===== config.mk =====
export PLATFORM = asap7
export DESIGN_NAME = game_ctrl
export DESIGN_NICKNAME = d
export VERILOG_FILES = /design/src/rtl/game_ctrl.sv
export SDC_FILE = /design/constraint.sdc
export NUM_CORES = 1
export LEC_CHECK = 0
export ABC_AREA = 1
export BUFFER_PORTS_ARGS = -buffer_cell BUFx4_ASAP7_75t_R
export CORE_ASPECT_RATIO = 0.8
export CORE_MARGIN = 1.5
export CORE_UTILIZATION = 45
export CORNER = TC
export CTS_BUF_LIST = BUFx16f_ASAP7_75t_R
export DETAILED_ROUTE_END_ITERATION = 8
export GPL_TIMING_DRIVEN = 0
export RECOVER_POWER = 100
export SLEW_MARGIN = 30
export SYNTH_ARGS = -nofsm -noshare
export SYNTH_HDL_FRONTEND = slang
export SYNTH_SLANG_ARGS = --single-unit

===== constraint.sdc =====
# times in ps, capacitances in fF
create_clock -name clk -period 690 [get_ports clk]
set_clock_uncertainty 15 [all_clocks]
set_input_delay 0 -clock clk [delete_from_list [all_inputs] [get_ports clk]]
set_output_delay 0 -clock clk [all_outputs]
set_load 1 [all_outputs]

===== src/rtl/game_ctrl.sv =====
// game_ctrl: flappy-bird game sequencer. Runs the game FSM, drives the bird
// motion enable, schedules fall/lift ticks from one shared divider scaled by
// difficulty level, and tracks score/level from pipe-pass events.
// Optional feature macro: GAME_PAUSE_EN (adds a PAUSE state entered/left by
// a start-button press while playing).
//
// state    | meaning
// ---------|----------------------------------------------------------
// S_IDLE   | waiting for start; score, level and divider held cleared
// S_READY  | countdown before play; collisions and passes ignored
// S_PLAY   | bird active; ticks issued, score/level updated
// S_OVER   | game ended; score and level held for display
// S_PAUSE  | (GAME_PAUSE_EN only) play frozen, divider value kept

module game_ctrl #(
    parameter int unsigned FALL_DIV     = 700000,
    parameter int unsigned LIFT_DIV     = 900000,
    parameter int unsigned CNTDN_CYCLES = 50000000,
    parameter int unsigned LEVEL_STEP   = 5
) (
    input  logic       clk,
    input  logic       rst,
    input  logic       key_start,
    input  logic       key1,
    input  logic       bird_over,
    input  logic       hit,
    input  logic       pass_pulse,
    output logic       is_start,
    output logic       fall_tick,
    output logic       lift_tick,
    output logic [6:0] score,
    output logic [1:0] level,
    output logic [1:0] state,
    output logic       game_over
);

    localparam int unsigned MAX_DIV = (FALL_DIV > LIFT_DIV) ? FALL_DIV : LIFT_DIV;
    localparam int unsigned MAX_AUX = (CNTDN_CYCLES > LEVEL_STEP) ? CNTDN_CYCLES : LEVEL_STEP;
    localparam int unsigned MAX_ALL = (MAX_DIV > MAX_AUX) ? MAX_DIV : MAX_AUX;
    localparam int          CW      = $clog2(MAX_ALL + 1);

    localparam logic [CW-1:0] CNTDN_LOAD = CW'(CNTDN_CYCLES - 1);
    localparam logic [CW-1:0] STEP_LAST  = CW'(LEVEL_STEP - 1);
    localparam logic [6:0]    SCORE_MAX  = 7'd99;

    typedef enum logic [2:0] {
        S_IDLE  = 3'd0,
        S_READY = 3'd1,
        S_PLAY  = 3'd2,
        S_OVER  = 3'd3
`ifdef GAME_PAUSE_EN
        ,S_PAUSE = 3'd4
`endif
    } state_t;

    state_t        state_q, state_nxt;
    logic          key_q, key1_q;
    logic          start_rise;
    logic [CW-1:0] cntdn_q, cntdn_nxt;
    logic [CW-1:0] div_q, div_nxt;
    logic [CW-1:0] step_q, step_nxt;
    logic [6:0]    score_nxt;
    logic [1:0]    level_nxt;
    logic          fall_nxt, lift_nxt;
    logic [1:0]    state_enc_nxt;
    logic [31:0]   div_base, div_shift;
    logic [CW-1:0] limit_m1;

    // key_q resets high so a button held through reset is not a start
    assign start_rise = key_start & ~key_q;

    // Divider terminal value for the current direction and level, never below 1
    always_comb begin
        div_base  = key1 ? LIFT_DIV : FALL_DIV;
        div_shift = div_base >> level;
        if (div_shift <= 32'd1) begin
            limit_m1 = '0;
        end else begin
            limit_m1 = CW'(div_shift - 32'd1);
        end
    end

    // Next-state, counters, scoring and tick generation
    always_comb begin
        state_nxt = state_q;
        cntdn_nxt = cntdn_q;
        div_nxt   = div_q;
        step_nxt  = step_q;
        score_nxt = score;
        level_nxt = level;
        fall_nxt  = 1'b0;
        lift_nxt  = 1'b0;

        case (state_q)
            S_IDLE: begin
                score_nxt = '0;
                level_nxt = '0;
                step_nxt  = '0;
                div_nxt   = '0;
                if (start_rise) begin
                    state_nxt = S_READY;
                    cntdn_nxt = CNTDN_LOAD;
                end
            end
            S_READY: begin
                div_nxt = '0;
                if (cntdn_q == '0) begin
                    state_nxt = S_PLAY;
                end else begin
                    cntdn_nxt = cntdn_q - CW'(1);
                end
            end
            S_PLAY: begin
                if (hit | bird_over) begin
                    state_nxt = S_OVER;
`ifdef GAME_PAUSE_EN
                end else if (start_rise) begin
                    state_nxt = S_PAUSE;
`endif
                end else begin
                    // a direction change restarts the interval without a tick
                    if (key1 != key1_q) begin
                        div_nxt = '0;
                    end else if (div_q >= limit_m1) begin
                        // >= also covers a level-up that shrank the limit below div_q
                        div_nxt  = '0;
                        lift_nxt = key1;
                        fall_nxt = ~key1;
                    end else begin
                        div_nxt = div_q + CW'(1);
                    end
                    if (pass_pulse && (score != SCORE_MAX)) begin
                        score_nxt = score + 7'd1;
                        if (step_q == STEP_LAST) begin
                            step_nxt = '0;
                            if (level != 2'd3) begin
                                level_nxt = level + 2'd1;
                            end
                        end else begin
                            step_nxt = step_q + CW'(1);
                        end
                    end
                end
            end
            S_OVER: begin
                if (start_rise) begin
                    state_nxt = S_READY;
                    cntdn_nxt = CNTDN_LOAD;
                    score_nxt = '0;
                    level_nxt = '0;
                    step_nxt  = '0;
                    div_nxt   = '0;
                end
            end
`ifdef GAME_PAUSE_EN
            S_PAUSE: begin
                if (start_rise) begin
                    state_nxt = S_PLAY;
                end
            end
`endif
            default: begin
                state_nxt = S_IDLE;
            end
        endcase

        case (state_nxt)
            S_IDLE:  state_enc_nxt = 2'd0;
            S_READY: state_enc_nxt = 2'd1;
            S_PLAY:  state_enc_nxt = 2'd2;
            default: state_enc_nxt = 2'd3;
        endcase
    end

    // FSM state register
    always_ff @(posedge clk) begin
        if (rst) begin
            state_q <= S_IDLE;
        end else begin
            state_q <= state_nxt;
        end
    end

    // Counters, input history and registered outputs
    always_ff @(posedge clk) begin
        if (rst) begin
            key_q     <= 1'b1;
            key1_q    <= 1'b0;
            cntdn_q   <= '0;
            div_q     <= '0;
            step_q    <= '0;
            score     <= '0;
            level     <= '0;
            fall_tick <= 1'b0;
            lift_tick <= 1'b0;
            is_start  <= 1'b0;
            game_over <= 1'b0;
            state     <= 2'd0;
        end else begin
            key_q     <= key_start;
            key1_q    <= key1;
            cntdn_q   <= cntdn_nxt;
            div_q     <= div_nxt;
            step_q    <= step_nxt;
            score     <= score_nxt;
            level     <= level_nxt;
            fall_tick <= fall_nxt;
            lift_tick <= lift_nxt;
            is_start  <= (state_nxt == S_PLAY);
            game_over <= (state_nxt == S_OVER);
            state     <= state_enc_nxt;
        end
    end

endmodule


===== asap7_excerpts/config.mk =====
# Excerpt of asap7/config.mk
# A value set with ?= is a default, which the design's own settings replace.
export DONT_USE_CELLS          = *x1p*_ASAP7* *xp*_ASAP7*
export DONT_USE_CELLS          += SDF* ICG*
export PLACE_DENSITY ?= 0.60
export MIN_ROUTING_LAYER       ?= M2
export MIN_CLK_ROUTING_LAYER   ?= M4
export MAX_ROUTING_LAYER       ?= M7

===== asap7_excerpts/tech.lef =====
# Excerpt of asap7/lef/asap7_tech_1x_201209.lef
LAYER M1
  TYPE ROUTING ;
  DIRECTION VERTICAL ;
  PITCH 0.036 ;
  WIDTH 0.018 ;
END M1
LAYER M2
  TYPE ROUTING ;
  DIRECTION HORIZONTAL ;
  WIDTH 0.018 ;
  PITCH 0.045 0.036 ;
END M2
LAYER M3
  TYPE ROUTING ;
  DIRECTION VERTICAL ;
  PITCH 0.036 ;
  WIDTH 0.018 ;
END M3
LAYER M4
  TYPE ROUTING ;
  DIRECTION HORIZONTAL ;
  PITCH 0.048 ;
  WIDTH 0.024 ;
END M4
LAYER M5
  TYPE ROUTING ;
  DIRECTION VERTICAL ;
  PITCH 0.048 ;
  WIDTH 0.024 ;
END M5
LAYER M6
  TYPE ROUTING ;
  DIRECTION HORIZONTAL ;
  PITCH 0.064 ;
  WIDTH 0.032 ;
END M6
LAYER M7
  TYPE ROUTING ;
  DIRECTION VERTICAL ;
  PITCH 0.064 ;
  WIDTH 0.032 ;
  TYPE ROUTING ;
  DIRECTION VERTICAL ;
END M7
# Excerpt of asap7/lef/asap7sc7p5t_28_R_1x_220121a.lef
SITE asap7sc7p5t
  CLASS CORE ;
  SIZE 0.054 BY 0.270 ;
END asap7sc7p5t

===== asap7_excerpts/setRC.tcl =====
# Excerpt of asap7/setRC.tcl
# kohm/um and fF/um, for estimates until the routed wires are extracted.
set_layer_rc -layer M2 -resistance 4.62311E-02 -capacitance 1.84542E-01
set_layer_rc -layer M3 -resistance 3.63251E-02 -capacitance 1.53955E-01
set_layer_rc -layer M4 -resistance 2.03083E-02 -capacitance 1.89434E-01
set_layer_rc -layer M5 -resistance 1.93005E-02 -capacitance 1.71593E-01
set_layer_rc -layer M6 -resistance 1.18619E-02 -capacitance 1.76146E-01
set_layer_rc -layer M7 -resistance 1.25311E-02 -capacitance 1.47030E-01
set_wire_rc -signal -resistance 3.23151E-02 -capacitance 1.73323E-01
set_wire_rc -clock -resistance 5.13971E-02 -capacitance 1.44549E-01

===== asap7_excerpts/cells.lib =====
/* Excerpt of the cell library that the flow read, with its values unchanged. Cells: for some kinds
   of gate, the type with the most instances after synthesis (run 1). Some cells of the worst setup
   path after synthesis (run 1) are included. Some of that path's arcs have their delay table, in
   full. All files have the units and conditions of the first. Everything else is left out. */
/* asap7/lib/NLDM/asap7sc7p5t_INVBUF_RVT_TT_nldm_220122.lib.gz */
library (asap7sc7p5t_INVBUF_RVT_TT_nldm_211120) {
  delay_model : table_lookup;
  capacitive_load_unit (1,ff);
  leakage_power_unit : "1pW";
  time_unit : "1ps";
  voltage_unit : "1V";
  nom_temperature : 25;
  nom_voltage : 0.7;
  operating_conditions (PVT_0P7V_25C) {
    process : 1;
    temperature : 25;
    voltage : 0.7;
  }
  lu_table_template (delay_template_7x7_x1) {
    variable_1 : input_net_transition;
    variable_2 : total_output_net_capacitance;
  }
  cell (BUFx12f_ASAP7_75t_R) {
    area : 0.26244;
    pin (Y) {
      direction : output;
      function : "A";
      max_capacitance : 368.64;
      timing () {
        related_pin : "A";
        timing_sense : positive_unate;
        timing_type : combinational;
        cell_rise (delay_template_7x7_x1) {
          index_1 ("5, 10, 20, 40, 80, 160, 320");
          index_2 ("5.76, 11.52, 23.04, 46.08, 92.16, 184.32, 368.64");
          values ( \
            "15.1862, 17.7752, 22.2719, 30.6077, 46.8387, 79.0733, 143.455", \
            "16.961, 19.547, 24.0485, 32.4115, 48.6556, 80.9249, 145.258", \
            "20.194, 22.7676, 27.2723, 35.6106, 51.8465, 84.1, 148.491", \
            "25.062, 27.7024, 32.2982, 40.6709, 56.8764, 89.1262, 153.534", \
            "31.7529, 34.5034, 39.1339, 47.5545, 63.868, 96.2138, 160.479", \
            "40.5799, 43.5814, 48.4611, 56.9025, 73.1442, 105.411, 169.9", \
            "51.7309, 55.1891, 60.4784, 69.1332, 85.4139, 117.54, 181.874" \
          );
        }
      }
    }
    pin (A) {
      direction : input;
      capacitance : 2.34288;
    }
  }
  cell (INVx1_ASAP7_75t_R) {
    area : 0.04374;
    leakage_power () {
      value : 51.1588;
    }
    pin (Y) {
      direction : output;
      function : "!A";
      max_capacitance : 46.08;
    }
    pin (A) {
      direction : input;
      capacitance : 0.619928;
    }
  }
}
/* asap7/lib/NLDM/asap7sc7p5t_SEQ_RVT_TT_nldm_220123.lib */
library (asap7sc7p5t_SEQ_RVT_TT_nldm_220123) {
  cell (DFFHQNx1_ASAP7_75t_R) {
    area : 0.2916;
    leakage_power () {
      value : 229.737;
    }
    pin (QN) {
      direction : output;
      function : "IQN";
      max_capacitance : 46.08;
    }
    pin (CLK) {
      direction : input;
      capacitance : 0.474736;
    }
    pin (D) {
      direction : input;
      capacitance : 0.558822;
    }
    ff (IQN,IQNN) {
      clocked_on : "CLK";
      next_state : "!D";
    }
  }
}
/* asap7/lib/NLDM/asap7sc7p5t_SIMPLE_RVT_TT_nldm_211120.lib.gz */
library (asap7sc7p5t_SIMPLE_RVT_TT_nldm_211120) {
  lu_table_template (delay_template_7x7_x1) {
    variable_1 : input_net_transition;
    variable_2 : total_output_net_capacitance;
  }
  cell (NAND2x1_ASAP7_75t_R) {
    area : 0.08748;
    leakage_power () {
      value : 91.2355;
    }
    pin (Y) {
      direction : output;
      function : "(!A) + (!B)";
      max_capacitance : 46.08;
    }
    pin (A) {
      direction : input;
      capacitance : 0.990183;
    }
    pin (B) {
      direction : input;
      capacitance : 0.990331;
    }
  }
  cell (NAND3x2_ASAP7_75t_R) {
    area : 0.2916;
    pin (Y) {
      direction : output;
      function : "(!A) + (!B) + (!C)";
      max_capacitance : 92.16;
      timing () {
        related_pin : "A";
        timing_sense : negative_unate;
        timing_type : combinational;
        cell_rise (delay_template_7x7_x1) {
          index_1 ("5, 10, 20, 40, 80, 160, 320");
          index_2 ("1.44, 2.88, 5.76, 11.52, 23.04, 46.08, 92.16");
          values ( \
            "10.0111, 13.2101, 19.2395, 30.9823, 53.9194, 99.8116, 191.5", \
            "11.6855, 14.8976, 20.9829, 32.7412, 55.7795, 101.688, 193.45", \
            "15.0663, 18.3944, 24.4955, 36.3726, 59.4762, 105.506, 197.161", \
            "19.9792, 24.3837, 31.6093, 43.3951, 66.7025, 112.613, 204.164", \
            "27.0679, 33.1407, 42.8769, 57.9245, 81.8119, 127.144, 219.245", \
            "37.7032, 45.8685, 59.0778, 79.4407, 110.022, 157.381, 248.88", \
            "54.1809, 64.9756, 82.8188, 109.901, 152.677, 215.081, 310.711" \
          );
        }
      }
    }
    pin (A) {
      direction : input;
      capacitance : 2.64384;
    }
    pin (B) {
      direction : input;
      capacitance : 2.58437;
    }
    pin (C) {
      direction : input;
      capacitance : 2.38467;
    }
  }
  cell (NOR2x2_ASAP7_75t_R) {
    area : 0.1458;
    pin (Y) {
      direction : output;
      function : "(!A * !B)";
      max_capacitance : 92.16;
      timing () {
        related_pin : "A";
        timing_sense : negative_unate;
        timing_type : combinational;
        cell_fall (delay_template_7x7_x1) {
          index_1 ("5, 10, 20, 40, 80, 160, 320");
          index_2 ("1.44, 2.88, 5.76, 11.52, 23.04, 46.08, 92.16");
          values ( \
            "8.76278, 11.2455, 16.0231, 25.4734, 44.2764, 81.7924, 156.787", \
            "10.4477, 12.9059, 17.7242, 27.2258, 45.9804, 83.4659, 158.431", \
            "13.5865, 16.426, 21.2654, 30.7164, 49.3939, 86.9304, 161.945", \
            "18.053, 21.9103, 27.9938, 37.7915, 56.8479, 94.0475, 168.771", \
            "24.284, 29.2631, 37.7358, 50.7992, 71.1425, 108.77, 183.167", \
            "32.8852, 39.7277, 51.1371, 69.0059, 96.1744, 137.75, 212.391", \
            "44.9719, 53.9471, 69.1675, 93.7369, 130.099, 186.405, 269.296" \
          );
        }
      }
    }
    pin (A) {
      direction : input;
      capacitance : 1.93079;
    }
    pin (B) {
      direction : input;
      capacitance : 2.05083;
    }
  }
}

# [Word-level counts from Yosys, hierarchy flattened]
# Cells that the tools add are included.
[totals] ff_bits=98 in_bits=7
[classes] addsub=6 n_lt_le_gt_ge=2 n_eq_ne=17 shift=1 muxes=29 bitwise_logic=6 reduce_logical=14
[op_table] operator="2-to-1 mux 26 bit" count=10
[op_table] operator="case mux 26 bit (3 select lines)" count=2
[op_table] operator="adder 26 x 1 -> 26 bit, second input constant" count=2
[op_table] operator="case mux 26 bit (2 select lines)" count=1
[op_table] operator="subtractor 26 x 1 -> 26 bit, second input constant" count=2
[op_table] operator="<= comparator 32 x 1 -> 1 bit, second input constant" count=1
[op_table] operator=">> shifter 20 x 2 -> 32 bit" count=1
[op_table] operator="equality test 26 x 3 -> 1 bit, second input constant" count=1
[op_table] operator=">= comparator 26 bit" count=1
[op_table] operator="zero test 26 bit" count=1
[op_table] operator="2-to-1 mux 7 bit" count=3
[op_table] operator="case mux 7 bit (3 select lines)" count=1
[op_table] operator="2-to-1 mux 19 bit" count=1
[op_table] operator="inequality test 2 bit, second input constant" count=7
[op_table] operator="equality test 3 x 2 -> 1 bit, second input constant" count=4
[op_table] operator="case mux 2 bit (3 select lines)" count=2
[op_table] operator="2-to-1 mux 2 bit" count=5
[op_table] operator="2-to-1 mux 3 bit" count=3
[op_table] operator="case mux 3 bit (3 select lines)" count=1
[op_table] operator="adder 7 x 1 -> 7 bit, second input constant" count=1
[op_table] operator="inequality test 7 bit, second input constant" count=1
[op_table] operator="equality test 3 x 1 -> 1 bit, second input constant" count=2
[op_table] operator="zero test 3 bit" count=2
[op_table] operator="AND reduction 3 bit" count=2
[op_table] operator="other kinds (13)" count=18

# [Logic depth before layout (Yosys ltp)]
# Gate-level depths: netlist (run 1).
[depth] word_depth=9 mapped_depth=13

# [Worst setup path before layout (run 1)]
# Ideal clock, no wire load.
[synth_timing] path_type="register to register" from="reg cntdn_q[1]" to="reg cntdn_q[19]" arrival_time_ps=348.3 slack_ps=305.2 stages_incl_launch_ff=14 n_path_buf=1 synth_period_minus_slack_ps=384.8 path_cell_list="DFFHQNx1 NAND2x2 NOR2x2 NAND2x2 NOR2x2 NAND3x2 NOR2x2 NAND3x2 NOR2x1 AOI21x1 AND2x4 BUFx12f NAND2x1 AOI21x1"
[synth_between] elab_chain_len=3
[synth_lines] element="start: declaration" line_no="59" rtl="logic [CW-1:0] cntdn_q, cntdn_nxt;"
[synth_lines] element="start signal: assignment" line_no="202" rtl="cntdn_q <= cntdn_nxt;"
[synth_lines] element="subtractor 26 x 1 -> 26 bit / zero test 26 bit (equally long branches)" line_no="110, 107"
[synth_lines] element="2-to-1 mux 26 bit / inequality test 2 bit (equally long branches)"
[synth_lines] element="case mux 26 bit (2 select lines) / AND reduction 3 bit (equally long branches)"
# Several ways; a longest one is shown, not always the timed one. The select of a mux whose other input is x is not followed.
# A chain may end at the register's enable or synchronous reset.

# [Worst setup path after layout (run 1)]
[layout_timing] from="reg cntdn_q[1]" to="reg cntdn_q[20]"
# Same word-level chain as after synthesis.

# [Cells and area after synthesis (run 1), for the excerpt's cell types]
[synth_cells_by_type] cell_type="NAND2x1" count=96 total_area_um2=8.398
[synth_cells_by_type] cell_type="INVx1" count=93 total_area_um2=4.068
[synth_cells_by_type] cell_type="DFFHQNx1" count=89 total_area_um2=25.952
[synth_cells_by_type] cell_type="NAND3x2" count=3 total_area_um2=0.875
[synth_cells_by_type] cell_type="NOR2x2" count=3 total_area_um2=0.437
[synth_cells_by_type] cell_type="BUFx12f" count=1 total_area_um2=0.262
[synth_cells_by_type] cell_type="other types (29)" count=401 total_area_um2=42.020
[synth_cells_by_type] cell_type="all cells" count=686 total_area_um2=82.012

# [Slew, load and delay along the worst setup path after synthesis (run 1)]
# Ideal clock, no wire load.
[synth_launch] path_type="register to register" launch_clk_at_ps=0.0
[synth_path_arcs] cell_type="DFFHQNx1" pins="CLK to QN" edges="rise to fall" in_slew_ps=0.0 output_load_fF=4.15 cell_delay_ps=62.7
[synth_path_arcs] cell_type="NAND2x2" pins="B to Y" edges="fall to rise" in_slew_ps=43.0 output_load_fF=4.52 cell_delay_ps=27.6
[synth_path_arcs] cell_type="NOR2x2" pins="A to Y" edges="rise to fall" in_slew_ps=31.3 output_load_fF=2.66 cell_delay_ps=19.0
[synth_path_arcs] cell_type="NAND2x2" pins="B to Y" edges="fall to rise" in_slew_ps=19.4 output_load_fF=4.47 cell_delay_ps=19.9
[synth_path_arcs] cell_type="NOR2x2" pins="A to Y" edges="rise to fall" in_slew_ps=32.0 output_load_fF=5.88 cell_delay_ps=25.5
[synth_path_arcs] cell_type="NAND3x2" pins="A to Y" edges="fall to rise" in_slew_ps=29.3 output_load_fF=3.75 cell_delay_ps=23.2
[synth_path_arcs] cell_type="NOR2x2" pins="B to Y" edges="rise to fall" in_slew_ps=32.7 output_load_fF=3.78 cell_delay_ps=19.9
[synth_path_arcs] cell_type="NAND3x2" pins="A to Y" edges="fall to rise" in_slew_ps=23.7 output_load_fF=3.64 cell_delay_ps=21.2
[synth_path_arcs] cell_type="NOR2x1" pins="B to Y" edges="rise to fall" in_slew_ps=34.1 output_load_fF=0.96 cell_delay_ps=15.5
[synth_path_arcs] cell_type="AOI21x1" pins="A2 to Y" edges="fall to rise" in_slew_ps=15.6 output_load_fF=6.82 cell_delay_ps=36.9
[synth_path_arcs] cell_type="AND2x4" pins="B to Y" edges="rise to rise" in_slew_ps=64.9 output_load_fF=3.33 cell_delay_ps=32.9
[synth_path_arcs] cell_type="BUFx12f" pins="A to Y" edges="rise to rise" in_slew_ps=14.2 output_load_fF=13.65 cell_delay_ps=21.7
[synth_path_arcs] cell_type="NAND2x1" pins="A to Y" edges="rise to fall" in_slew_ps=15.7 output_load_fF=0.96 cell_delay_ps=10.6
[synth_path_arcs] cell_type="AOI21x1" pins="A2 to Y" edges="fall to rise" in_slew_ps=12.2 output_load_fF=0.56 cell_delay_ps=11.5
[synth_path_end] arrival_time_ps=348.3 required_time_ps=653.5 slack_ps=305.2

==> flow_metrics.env, run 1 <==
export IMPL_cpMaxStageDelayCell="DFFHQNx1"
export IMPL_cp_data_arrival_time_ps=510
export IMPL_clk_pin_slew_ps=13
export IMPL_p_sw_mw=0.1445
export IMPL_hpwl_mm=1.138
export IMPL_netSwitchingFraction=0.3231
export IMPL_start_util=0.4582
export IMPL_cts_resized=0
export IMPL_rsz0062_at_grt="false"
export IMPL_syn_num_nets=693
export IMPL_post_route_period_util=0.7134
export IMPL_post_place_ws_ps=269.9
export IMPL_yosysWarnings=1
export IMPL_std_cell_rows=44
export IMPL_die_w_um=18.09
export IMPL_grt_pass1_wl_mm=2.514
export IMPL_clock_fmax_ghz=2.031
export IMPL_internal_power_mw=0.3028
export IMPL_endpoint_kind="register"
export IMPL_worst_setup_path_start_kind="register"
export IMPL_critical_path_class="register to register"
export IMPL_clock_sinks=89
export IMPL_setup_slack_ps=197.8
export IMPL_slew_limit_headroom=0.6070
export IMPL_p_clk_frac=0.361
export IMPL_crit_chain="NAND2x1 -> NOR2x2 -> NAND2x1 -> NOR2x1 -> NAND3x2 -> NOR2x1 -> NAND3x2 -> OAI21x1 -> NAND2x1 -> AND2x4 -> BUFx2 -> NAND2x1 -> AOI21x1"
export IMPL_vias=5657
export IMPL_run_status="completed"
export IMPL_antenna_cells=0
export IMPL_layout_cells_non_filler=820
export IMPL_grt_overflow_total=0
export IMPL_nNetsFinal=734
export IMPL_cts_buffer_depth=2
export IMPL_num_fill_cells=933
export IMPL_ioPinCount=22
export IMPL_syn_inst=686
export IMPL_crit_path_frequent_cell="NAND2x1"
export IMPL_route_m4_wl_um=112
export IMPL_port_buffers=19
export IMPL_drt_pass1_iter_count=3
export IMPL_ys_types=35
export IMPL_clock_latency_ps=51
export IMPL_syn_to_final_growth_pct=9.635
export IMPL_p_per_area_nw_per_um2=4976
export IMPL_cts_hold_fix_buffers=11
export IMPL_drtAntennaViolNets=0
export IMPL_critPathRequiredTime_ps=707
export IMPL_tns_ps=0
export IMPL_finalSetupViolCount=0
export IMPL_ctsRootBufferMaster="BUFx16f"
export IMPL_multi_input_area_um2=48.99
export IMPL_htreeDepth=3
export IMPL_post_drt_wl_per_cell_um=1.859
export IMPL_gp_congestion=0.5457
export IMPL_hold_path_class="input port to register"
export IMPL_pwr_share_seq=0.403
export IMPL_ir_drop_mv=2.192
export IMPL_dieArea_um2=272.7
export IMPL_drc_errors=0
export IMPL_first_iter_violations=89
export IMPL_wl_m2_um=674
export IMPL_dieHeight_um=15.07
export IMPL_p_leak_nw=82.05
export IMPL_dr_wl_m3_um=716
export IMPL_track_usage=0.07026
export IMPL_drive_gt1_frac=0.1858
export IMPL_worst_pin_slew_ps=125.8
export IMPL_coreArea_um2=179.0
export IMPL_maxCapViolCount=0
export IMPL_power_share_combinational=0.236
export IMPL_grt_start_max_net_pins=16
export IMPL_slowest_delay_ps=63
export IMPL_avgSynthCellArea_um2=0.1196
export IMPL_synth_seq_area_share=0.3164
export IMPL_totalWireLength_mm=1.524
export IMPL_grt_pass1_vias=5349
export IMPL_cts_tree="built"
export IMPL_cts_setup_buffers=0
export IMPL_ys_ff_latch=89
export IMPL_cts_made_buffers=9
export IMPL_syn_area_um2=82.01
export IMPL_worstPathMaxFanout=10
export IMPL_drv_slew=0
export IMPL_place_inst=793
export IMPL_viasPerCell=6.899
export IMPL_finalHoldViolations=0
export IMPL_regArea_um2=25.95
export IMPL_period_needed_ps=492.2
[worst max-delay path: cells and delay by family, from the launching register on]
kind	cells	cell delay [ps]
compound gates	2	34
buf+inv	1	42
flops	1	63
simple gates	10	311
[metal layers]
metal,vias up,share of wire,track usage
M1,2314,-,-
M2,3123,0.44,0.1720
M3,202,0.47,0.1330
M4,18,0.073,0.02161
M5,0,0.014,0.01498
M6,0,0,0
M7,-,0,0
[metrics by stage]
step                utilization  instance area (um^2)  power (mW)  hold WS (ps)
floorplan                     -                 82.01      0.2843        -9.564
detailed placement       0.4834                 86.52      0.2978         9.622
finish                   0.5024                 89.91      0.4474         4.476
global route             0.5024                 89.91      0.4604         6.135
CTS                      0.5094                 91.17      0.4584         1.450
global placement         0.4834                 86.52      0.2962         10.29
[cell families after synthesis]
| kind of cell | Yosys count | share of synthesized area |
|---|---|---|
| flip-flops | 89 | 0.3164 |
| XOR/XNOR | 24 | 0.04711 |
| adder cells (fa/ha/maj) | 4 | 0.006400 |
| AO/OA/AOI/OAI | 162 | 0.2110 |
| AND/OR/NAND/NOR | 291 | 0.3422 |
| buffers and inverters | 116 | 0.07680 |
[worst paths after layout]
path	startpoint	end	slack (ps)	depth (start not counted)
min	key1	key1_q	4	4
max	cntdn_q[1]	cntdn_q[20]	198	13
max reg2reg	cntdn_q[1]	cntdn_q[20]	198	13
min reg2reg	cntdn_q[25]	cntdn_q[25]	38	1
[cells in the mapped netlist (all sizes together)]
| cell type | n | area, um^2 |
|---|---|---|
| NAND2 | 105 | 9.710 |
| NOR3 | 4 | 0.6415 |
| INV | 96 | 4.243 |
| OAI22 | 1 | 0.1458 |
| OR4 | 5 | 0.5103 |
| OR2 | 6 | 0.5249 |
| AND2 | 20 | 1.808 |
| BUF | 20 | 2.056 |
| AND4 | 10 | 1.021 |
| OA21 | 12 | 1.225 |
| MAJ | 4 | 0.5249 |
| AOI211 | 2 | 0.3499 |
| XOR2 | 18 | 2.887 |
| OA211 | 2 | 0.2333 |
| AND5 | 5 | 0.5832 |
| OR3 | 16 | 1.400 |
| NAND3 | 11 | 2.158 |
| OAI21 | 43 | 5.016 |
| XNOR2 | 6 | 0.9769 |
| DFFHQN | 89 | 25.95 |
| AND3 | 43 | 3.762 |
| AOI21 | 47 | 5.482 |
| AO22 | 1 | 0.1312 |
| NOR2 | 66 | 5.949 |
| AO21 | 54 | 4.724 |
[area by class of cell]
type | instances | share of cell area
plain buffers | 20 | 0.01784
well taps | 88 | 0.02854
multi-input cells | 481 | 0.5448
clock inverters | 7 | 0.01070
flip-flops and latches | 89 | 0.2886
clock buffers | 9 | 0.03211
repair buffers | 30 | 0.03048
inverters | 96 | 0.04686
[placed cells by master (no fill, tap or decap)]
master / instances
BUFx16f: 9
AOI21x1: 47
INVx2: 4
OAI21x1: 43
INVx1: 96
BUFx2: 27
NOR3x1: 4
BUFx4f: 1
AOI211x1: 2
AND4x1: 10
INVx5: 1
AND2x4: 1
AO22x1: 1
XNOR2x1: 1
DFFHQNx1: 89
AND2x2: 19
OR3x1: 16
AND3x1: 43
AND5x1: 5
OAI22x1: 1
OA211x2: 2
OR4x1: 5
NAND2x1: 105
NOR2x2: 1
BUFx3: 2
MAJx2: 4
OA21x2: 12
NAND3x1: 9
BUFx6f: 1
CKINVDCx5p33: 2
XOR2x2: 18
XNOR2x2: 5
OR2x2: 6
BUFx4: 19
NOR2x1: 65
AO21x1: 54
NAND3x2: 2
[flip-flops by register name, indices dropped and copies added, names as in the netlist]
signal and count:
cntdn_q 26, step_q 26, div_q 20, score 7
level 2, fall_tick 1, game_over 1, is_start 1
key1_q 1, key_q 1, lift_tick 1, state 1
state_q 1
[power by group through the flow]
stage	Combinational (mW)	Sequential [mW]	Clock, mW
6_report	0.106	0.180	0.162
5_1_grt	0.111	0.181	0.169
4_1_cts	0.114	0.181	0.164
3_5_place_dp	0.113	0.185	0
3_3_place_gp	0.112	0.185	0
2_1_floorplan	0.100	0.184	0
(Power assumes the default switching activity.)
==> inputs of run 2 (changes only) <==
==> constraint.sdc (replaced) <==
# times in ps, capacitances in fF
create_clock -name clk -period 510 [get_ports clk]
set_clock_uncertainty 15 [all_clocks]
set_input_delay 0 -clock clk [delete_from_list [all_inputs] [get_ports clk]]
set_output_delay 0 -clock clk [all_outputs]
set_load 1 [all_outputs]
==> run 2 against run 1 <==
Hold slack worse by 0.66 ps. Sequential cell count unchanged. Global-route usage unchanged. Via count up 0.32%. Routed wire length down 0.33%. Combinational power up 40%. Critical endpoint unchanged. Highest routed layer unchanged.
==> flow_metrics.env, run 2 (synthesis results as in run 1) <==
export IMPL_regArea_um2=25.95
export IMPL_die_w_um=18.09
export IMPL_grt_overflow_total=0
export IMPL_hold_ws_ps=3.814
export IMPL_p_per_area_nw_per_um2=6759
export IMPL_drtAntennaViolNets=0
export IMPL_port_buffers=19
export IMPL_post_route_period_util=0.8945
export IMPL_antenna_cells=0
export IMPL_postPlaceCellArea_um2=86.52
export IMPL_ir_drop_mv=3.031
export IMPL_tns_ps=0
export IMPL_cts_setup_buffers=0
export IMPL_viasPerCell=6.921
export IMPL_drive_gt1_frac=0.1885
export IMPL_design_area_um2=90.37
export IMPL_reg2reg_depth=13
export IMPL_drv_slew=0
export IMPL_grt_pass1_vias=5349
export IMPL_final_cell_mix="NAND2x1 (103), INVx1 (96), DFFHQNx1 (89)"
export IMPL_maxCapViolCount=0
export IMPL_finalSetupViolCount=0
export IMPL_ioPinCount=22
export IMPL_track_usage=0.07026
export IMPL_grt_pass1_wl_mm=2.514
export IMPL_cts_buffer_depth=2
export IMPL_drt_pass1_iter_count=3
export IMPL_busiest_layer="M2"
export IMPL_reg_largest_list="cntdn_q x26, step_q x26, div_q x20"
export IMPL_use_m2=0.1720
export IMPL_hold_path_class="input port to register"
export IMPL_worst_setup_path_start_kind="register"
export IMPL_ctsRootBufferMaster="BUFx16f"
export IMPL_cpMaxStageDelayCell="DFFHQNx1"
export IMPL_finalHoldViolations=0
export IMPL_syn_to_final_growth_pct=10.19
export IMPL_dieArea_um2=272.7
export IMPL_cp_depth=13
export IMPL_std_cell_rows=44
export IMPL_holdPathStages=4
export IMPL_slowest_delay_ps=63
export IMPL_wl_m2_um=683
export IMPL_grtUsagem3=0.1330
export IMPL_cts_tree="built"
export IMPL_coreArea_um2=179.0
export IMPL_hpwl_mm=1.138
export IMPL_clock_fmax_ghz=2.192
export IMPL_critPathRequiredTime_ps=527
export IMPL_period_needed_ps=456.2
export IMPL_htreeDepth=3
export IMPL_post_drt_wl_per_cell_um=1.852
export IMPL_worstPathMaxFanout=10
export IMPL_first_iter_violations=86
export IMPL_place_inst=793
export IMPL_run_status="completed"
export IMPL_layout_cells_non_filler=820
export IMPL_slew_limit_headroom=0.5875
export IMPL_grt_start_max_net_pins=16
export IMPL_p_leak_nw=82.95
export IMPL_start_util=0.4582
export IMPL_path_delay_family="simple AND/OR/NAND/NOR gates"
export IMPL_worst_pin_slew_ps=132.0
export IMPL_grt_use_m4=0.02161
export IMPL_critical_path_class="register to register"
export IMPL_num_fill_cells=925
export IMPL_crit_path_frequent_cell="NAND2x1"
export IMPL_dr_wl_m3_um=708
export IMPL_rsz0062_at_grt="false"
export IMPL_nNetsFinal=734
export IMPL_dieHeight_um=15.07
export IMPL_clk_pin_slew_ps=13
export IMPL_endpoint_kind="register"
export IMPL_clock_latency_ps=51
export IMPL_vias=5675
export IMPL_cts_made_buffers=9
export IMPL_drc_errors=0
export IMPL_multi_input_area_um2=49.11
export IMPL_route_m4_wl_um=105
export IMPL_cp_data_arrival_time_ps=473
export IMPL_totalWireLength_mm=1.519
export IMPL_path_buf_inv=1
export IMPL_crit_chain="NAND2x1 -> NOR2x2 -> NAND2x2 -> NOR2x1 -> NAND3x2 -> NOR2x1 -> NAND3x2 -> OAI21x1 -> NAND2x1 -> AND2x4 -> BUFx12f -> NAND2x1 -> AOI21x1"
export IMPL_clock_sinks=89
export IMPL_layout_cells_most_common="NAND2x1"
export IMPL_gp_congestion=0.5457
export IMPL_utilization=0.5049
## run 2: worst paths after layout
path                                     to        start  slack, ps
worst max-delay path            cntdn_q[20]   cntdn_q[1]         54
worst min-delay path                 key1_q         key1          4
worst max register to register  cntdn_q[20]   cntdn_q[1]         54
worst min register to register  cntdn_q[25]  cntdn_q[25]         38
## run 2: per-stage QoR
stage                     total power [mW]  setup slack [ps]
after global placement              0.4007             92.23
final                               0.6108             53.80
after global routing                0.6286             36.20
after CTS                           0.6202             89.65
after detailed placement            0.4028             89.87
after floorplan                     0.3846             125.2
## run 2: report_power, final
group          internal (mW)  total, mW  switching, mW  leakage [nW]
combinational         0.0566      0.148         0.0916          58.1
sequential             0.230      0.244         0.0137          19.6
clock                  0.127      0.219         0.0918          5.20
total                  0.414      0.611          0.197          82.9
## run 2: what timing repair did
action	in CTS	in global routing
endpoints found under the hold margin	29	0
hold buffers	11	0
gates resized for setup	0	0
## run 2: cell type report
| cell class | instances | share of cell area |
|---|---|---|
| flip-flops and latches | 89 | 0.2872 |
| repair buffers | 30 | 0.03033 |
| clock inverters | 7 | 0.01065 |
| inverters | 96 | 0.04663 |
| plain buffers | 20 | 0.02146 |
| multi-input cells | 481 | 0.5434 |
| well taps | 88 | 0.02840 |
| clock buffers | 9 | 0.03195 |
## run 2: tightest hold or removal path, delay by kind of cell
family | cells | cell delay [ps]
simple gates | 1 | 15
buf+inv | 3 | 62
## run 2: routing by layer
layer	vias up	share of wire
M3	211	0.47
M2	3132	0.45
M7	-	0
M1	2314	-
M5	0	0.014
M6	0	0
M4	18	0.069
==> inputs of run 3 (changes only) <==
--- a/config.mk
+++ b/config.mk
@@ -14,7 +14,6 @@
 export CTS_BUF_LIST = BUFx16f_ASAP7_75t_R
 export DETAILED_ROUTE_END_ITERATION = 8
 export GPL_TIMING_DRIVEN = 0
-export RECOVER_POWER = 100
 export SLEW_MARGIN = 30
 export SYNTH_ARGS = -nofsm -noshare
 export SYNTH_HDL_FRONTEND = slang
==> run 3 against run 2 <==
Worst setup slack improved by 32 ps. Sequential share of layout area fell by 0.25 points. Utilization rose by 0.45 points. Combinational power rose by 4%. Non-clock buffer count did not move. Routed wire length rose by 0.13%. First-iteration DRC count rose by 9.3%. Total power rose by 0.99%. Clock power barely moved. Critical endpoint unchanged.
==> flow_metrics.env, run 3 (synthesis results as in run 1) <==
export IMPL_crit_chain="NAND2x2 -> NOR2x2 -> NAND2x2 -> NOR2x2 -> NAND3x2 -> NOR2x2 -> NAND3x2 -> NOR2x1 -> AOI21x1 -> AND2x4 -> BUFx12f -> NAND2x2 -> AOI21x1"
export IMPL_hold_path_class="input port to register"
export IMPL_regArea_um2=25.95
export IMPL_wl_m2_um=682
export IMPL_run_status="completed"
export IMPL_htreeDepth=3
export IMPL_post_drt_wl_per_cell_um=1.855
export IMPL_die_w_um=18.09
export IMPL_drv_slew=0
export IMPL_cp_depth=13
export IMPL_dieHeight_um=15.07
export IMPL_clock_sinks=89
export IMPL_post_route_period_util=0.8318
export IMPL_endpoint_kind="register"
export IMPL_track_usage=0.07026
export IMPL_slew_limit_headroom=0.6912
export IMPL_ctsRootBufferMaster="BUFx16f"
export IMPL_drive_gt1_frac=0.2049
export IMPL_utilization=0.5094
export IMPL_setup_slack_ps=85.78
export IMPL_nNetsFinal=734
export IMPL_path_buf_inv=1
export IMPL_totalWireLength_mm=1.521
export IMPL_layout_cells_most_common="NAND2x1"
export IMPL_holdPathStages=4
export IMPL_tns_ps=0
export IMPL_slowest_delay_ps=68
export IMPL_reg2reg_depth=13
export IMPL_path_delay_family="simple AND/OR/NAND/NOR gates"
export IMPL_gp_congestion=0.5457
export IMPL_worst_setup_path_start_kind="register"
export IMPL_p_per_area_nw_per_um2=6765
export IMPL_critical_path_class="register to register"
export IMPL_drt_pass1_iter_count=2
export IMPL_cpMaxStageDelayCell="DFFHQNx1"
export IMPL_std_cell_rows=44
export IMPL_grt_start_max_net_pins=16
export IMPL_grt_pass1_wl_mm=2.514
export IMPL_ioPinCount=22
export IMPL_dr_wl_m3_um=712
export IMPL_clock_fmax_ghz=2.357
export IMPL_clk_pin_slew_ps=14
export IMPL_dieArea_um2=272.7
export IMPL_cts_buffer_depth=2
export IMPL_hpwl_mm=1.138
export IMPL_drc_errors=0
export IMPL_rsz0062_at_grt="false"
export IMPL_coreArea_um2=179.0
export IMPL_critPathRequiredTime_ps=527
export IMPL_num_fill_cells=910
export IMPL_postPlaceCellArea_um2=86.52
export IMPL_worstPathMaxFanout=10
export IMPL_multi_input_area_um2=49.76
export IMPL_finalHoldViolations=0
export IMPL_grt_pass1_vias=5349
export IMPL_reg_largest_list="cntdn_q x26, step_q x26, div_q x20"
export IMPL_cts_made_buffers=9
export IMPL_post_place_ws_ps=89.87
export IMPL_period_needed_ps=424.2
export IMPL_vias=5677
export IMPL_antenna_cells=0
export IMPL_syn_to_final_growth_pct=11.16
export IMPL_port_buffers=19
export IMPL_top_layer="M5"
export IMPL_clock_latency_ps=50
export IMPL_drtAntennaViolNets=0
export IMPL_p_leak_nw=84.02
export IMPL_viasPerCell=6.923
export IMPL_route_m4_wl_um=101
export IMPL_design_area_um2=91.17
export IMPL_grt_overflow_total=0
export IMPL_final_cell_mix="NAND2x1 (96), INVx1 (94), DFFHQNx1 (89)"
export IMPL_first_iter_violations=94
export IMPL_cts_tree="built"
export IMPL_start_util=0.4582
export IMPL_maxCapViolCount=0
export IMPL_worst_pin_slew_ps=98.82
export IMPL_finalSetupViolCount=0
export IMPL_cp_data_arrival_time_ps=441
export IMPL_ir_drop_mv=3.017
run 3: area by class of cell:
class / instances / share of cell area
multi-input combinational: 481 / 0.5458
sequential: 89 / 0.2847
inverter: 96 / 0.04654
clock buffer: 9 / 0.03166
timing repair buffer: 30 / 0.03007
tap: 88 / 0.02815
buffer: 20 / 0.02255
clock inverter: 7 / 0.01055
run 3: worst paths after layout:
path | endpoint | slack (ps) | startpoint
setup reg to reg | cntdn_q[20] | 86 | cntdn_q[1]
hold / removal | key1_q | 4 | key1
hold reg to reg | cntdn_q[25] | 38 | cntdn_q[25]
setup / recovery | cntdn_q[20] | 86 | cntdn_q[1]
run 3: layer usage:
metal / vias to the layer above / GRT usage
M1: 2313 / -
M2: 3141 / 0.1720
M3: 201 / 0.1330
M4: 22 / 0.02161
M5: 0 / 0.01498
M6: 0 / 0
M7: - / 0
run 3: per-stage QoR:
stage / instances / hold slack [ps] / power, mW
final: 820 / 3.557 / 0.6168
after global routing: 820 / 7.437 / 0.6347
after CTS: 820 / 1.450 / 0.6202
after detailed placement: 793 / 9.622 / 0.4028
after global placement: 793 / 10.29 / 0.4007
after floorplan: 686 / -9.564 / 0.3846
run 3: tightest hold or removal path, cell delays in order:
cell    delay [ps]
BUFx2           16
BUFx6f          20
INVx1           25
NOR2x1          15
run 3: power by group:
group          internal [mW]  total [mW]  switching, mW
logic                 0.0588       0.154         0.0949
registers              0.230       0.245         0.0142
clock network          0.127       0.219         0.0918
total                  0.416       0.617          0.201
run 3: timing repair:
item | in CTS | in global routing
gates resized for setup | 0 | 0
endpoints found under the hold margin | 29 | 0
hold buffers | 11 | 0
setup buffers | 0 | 0
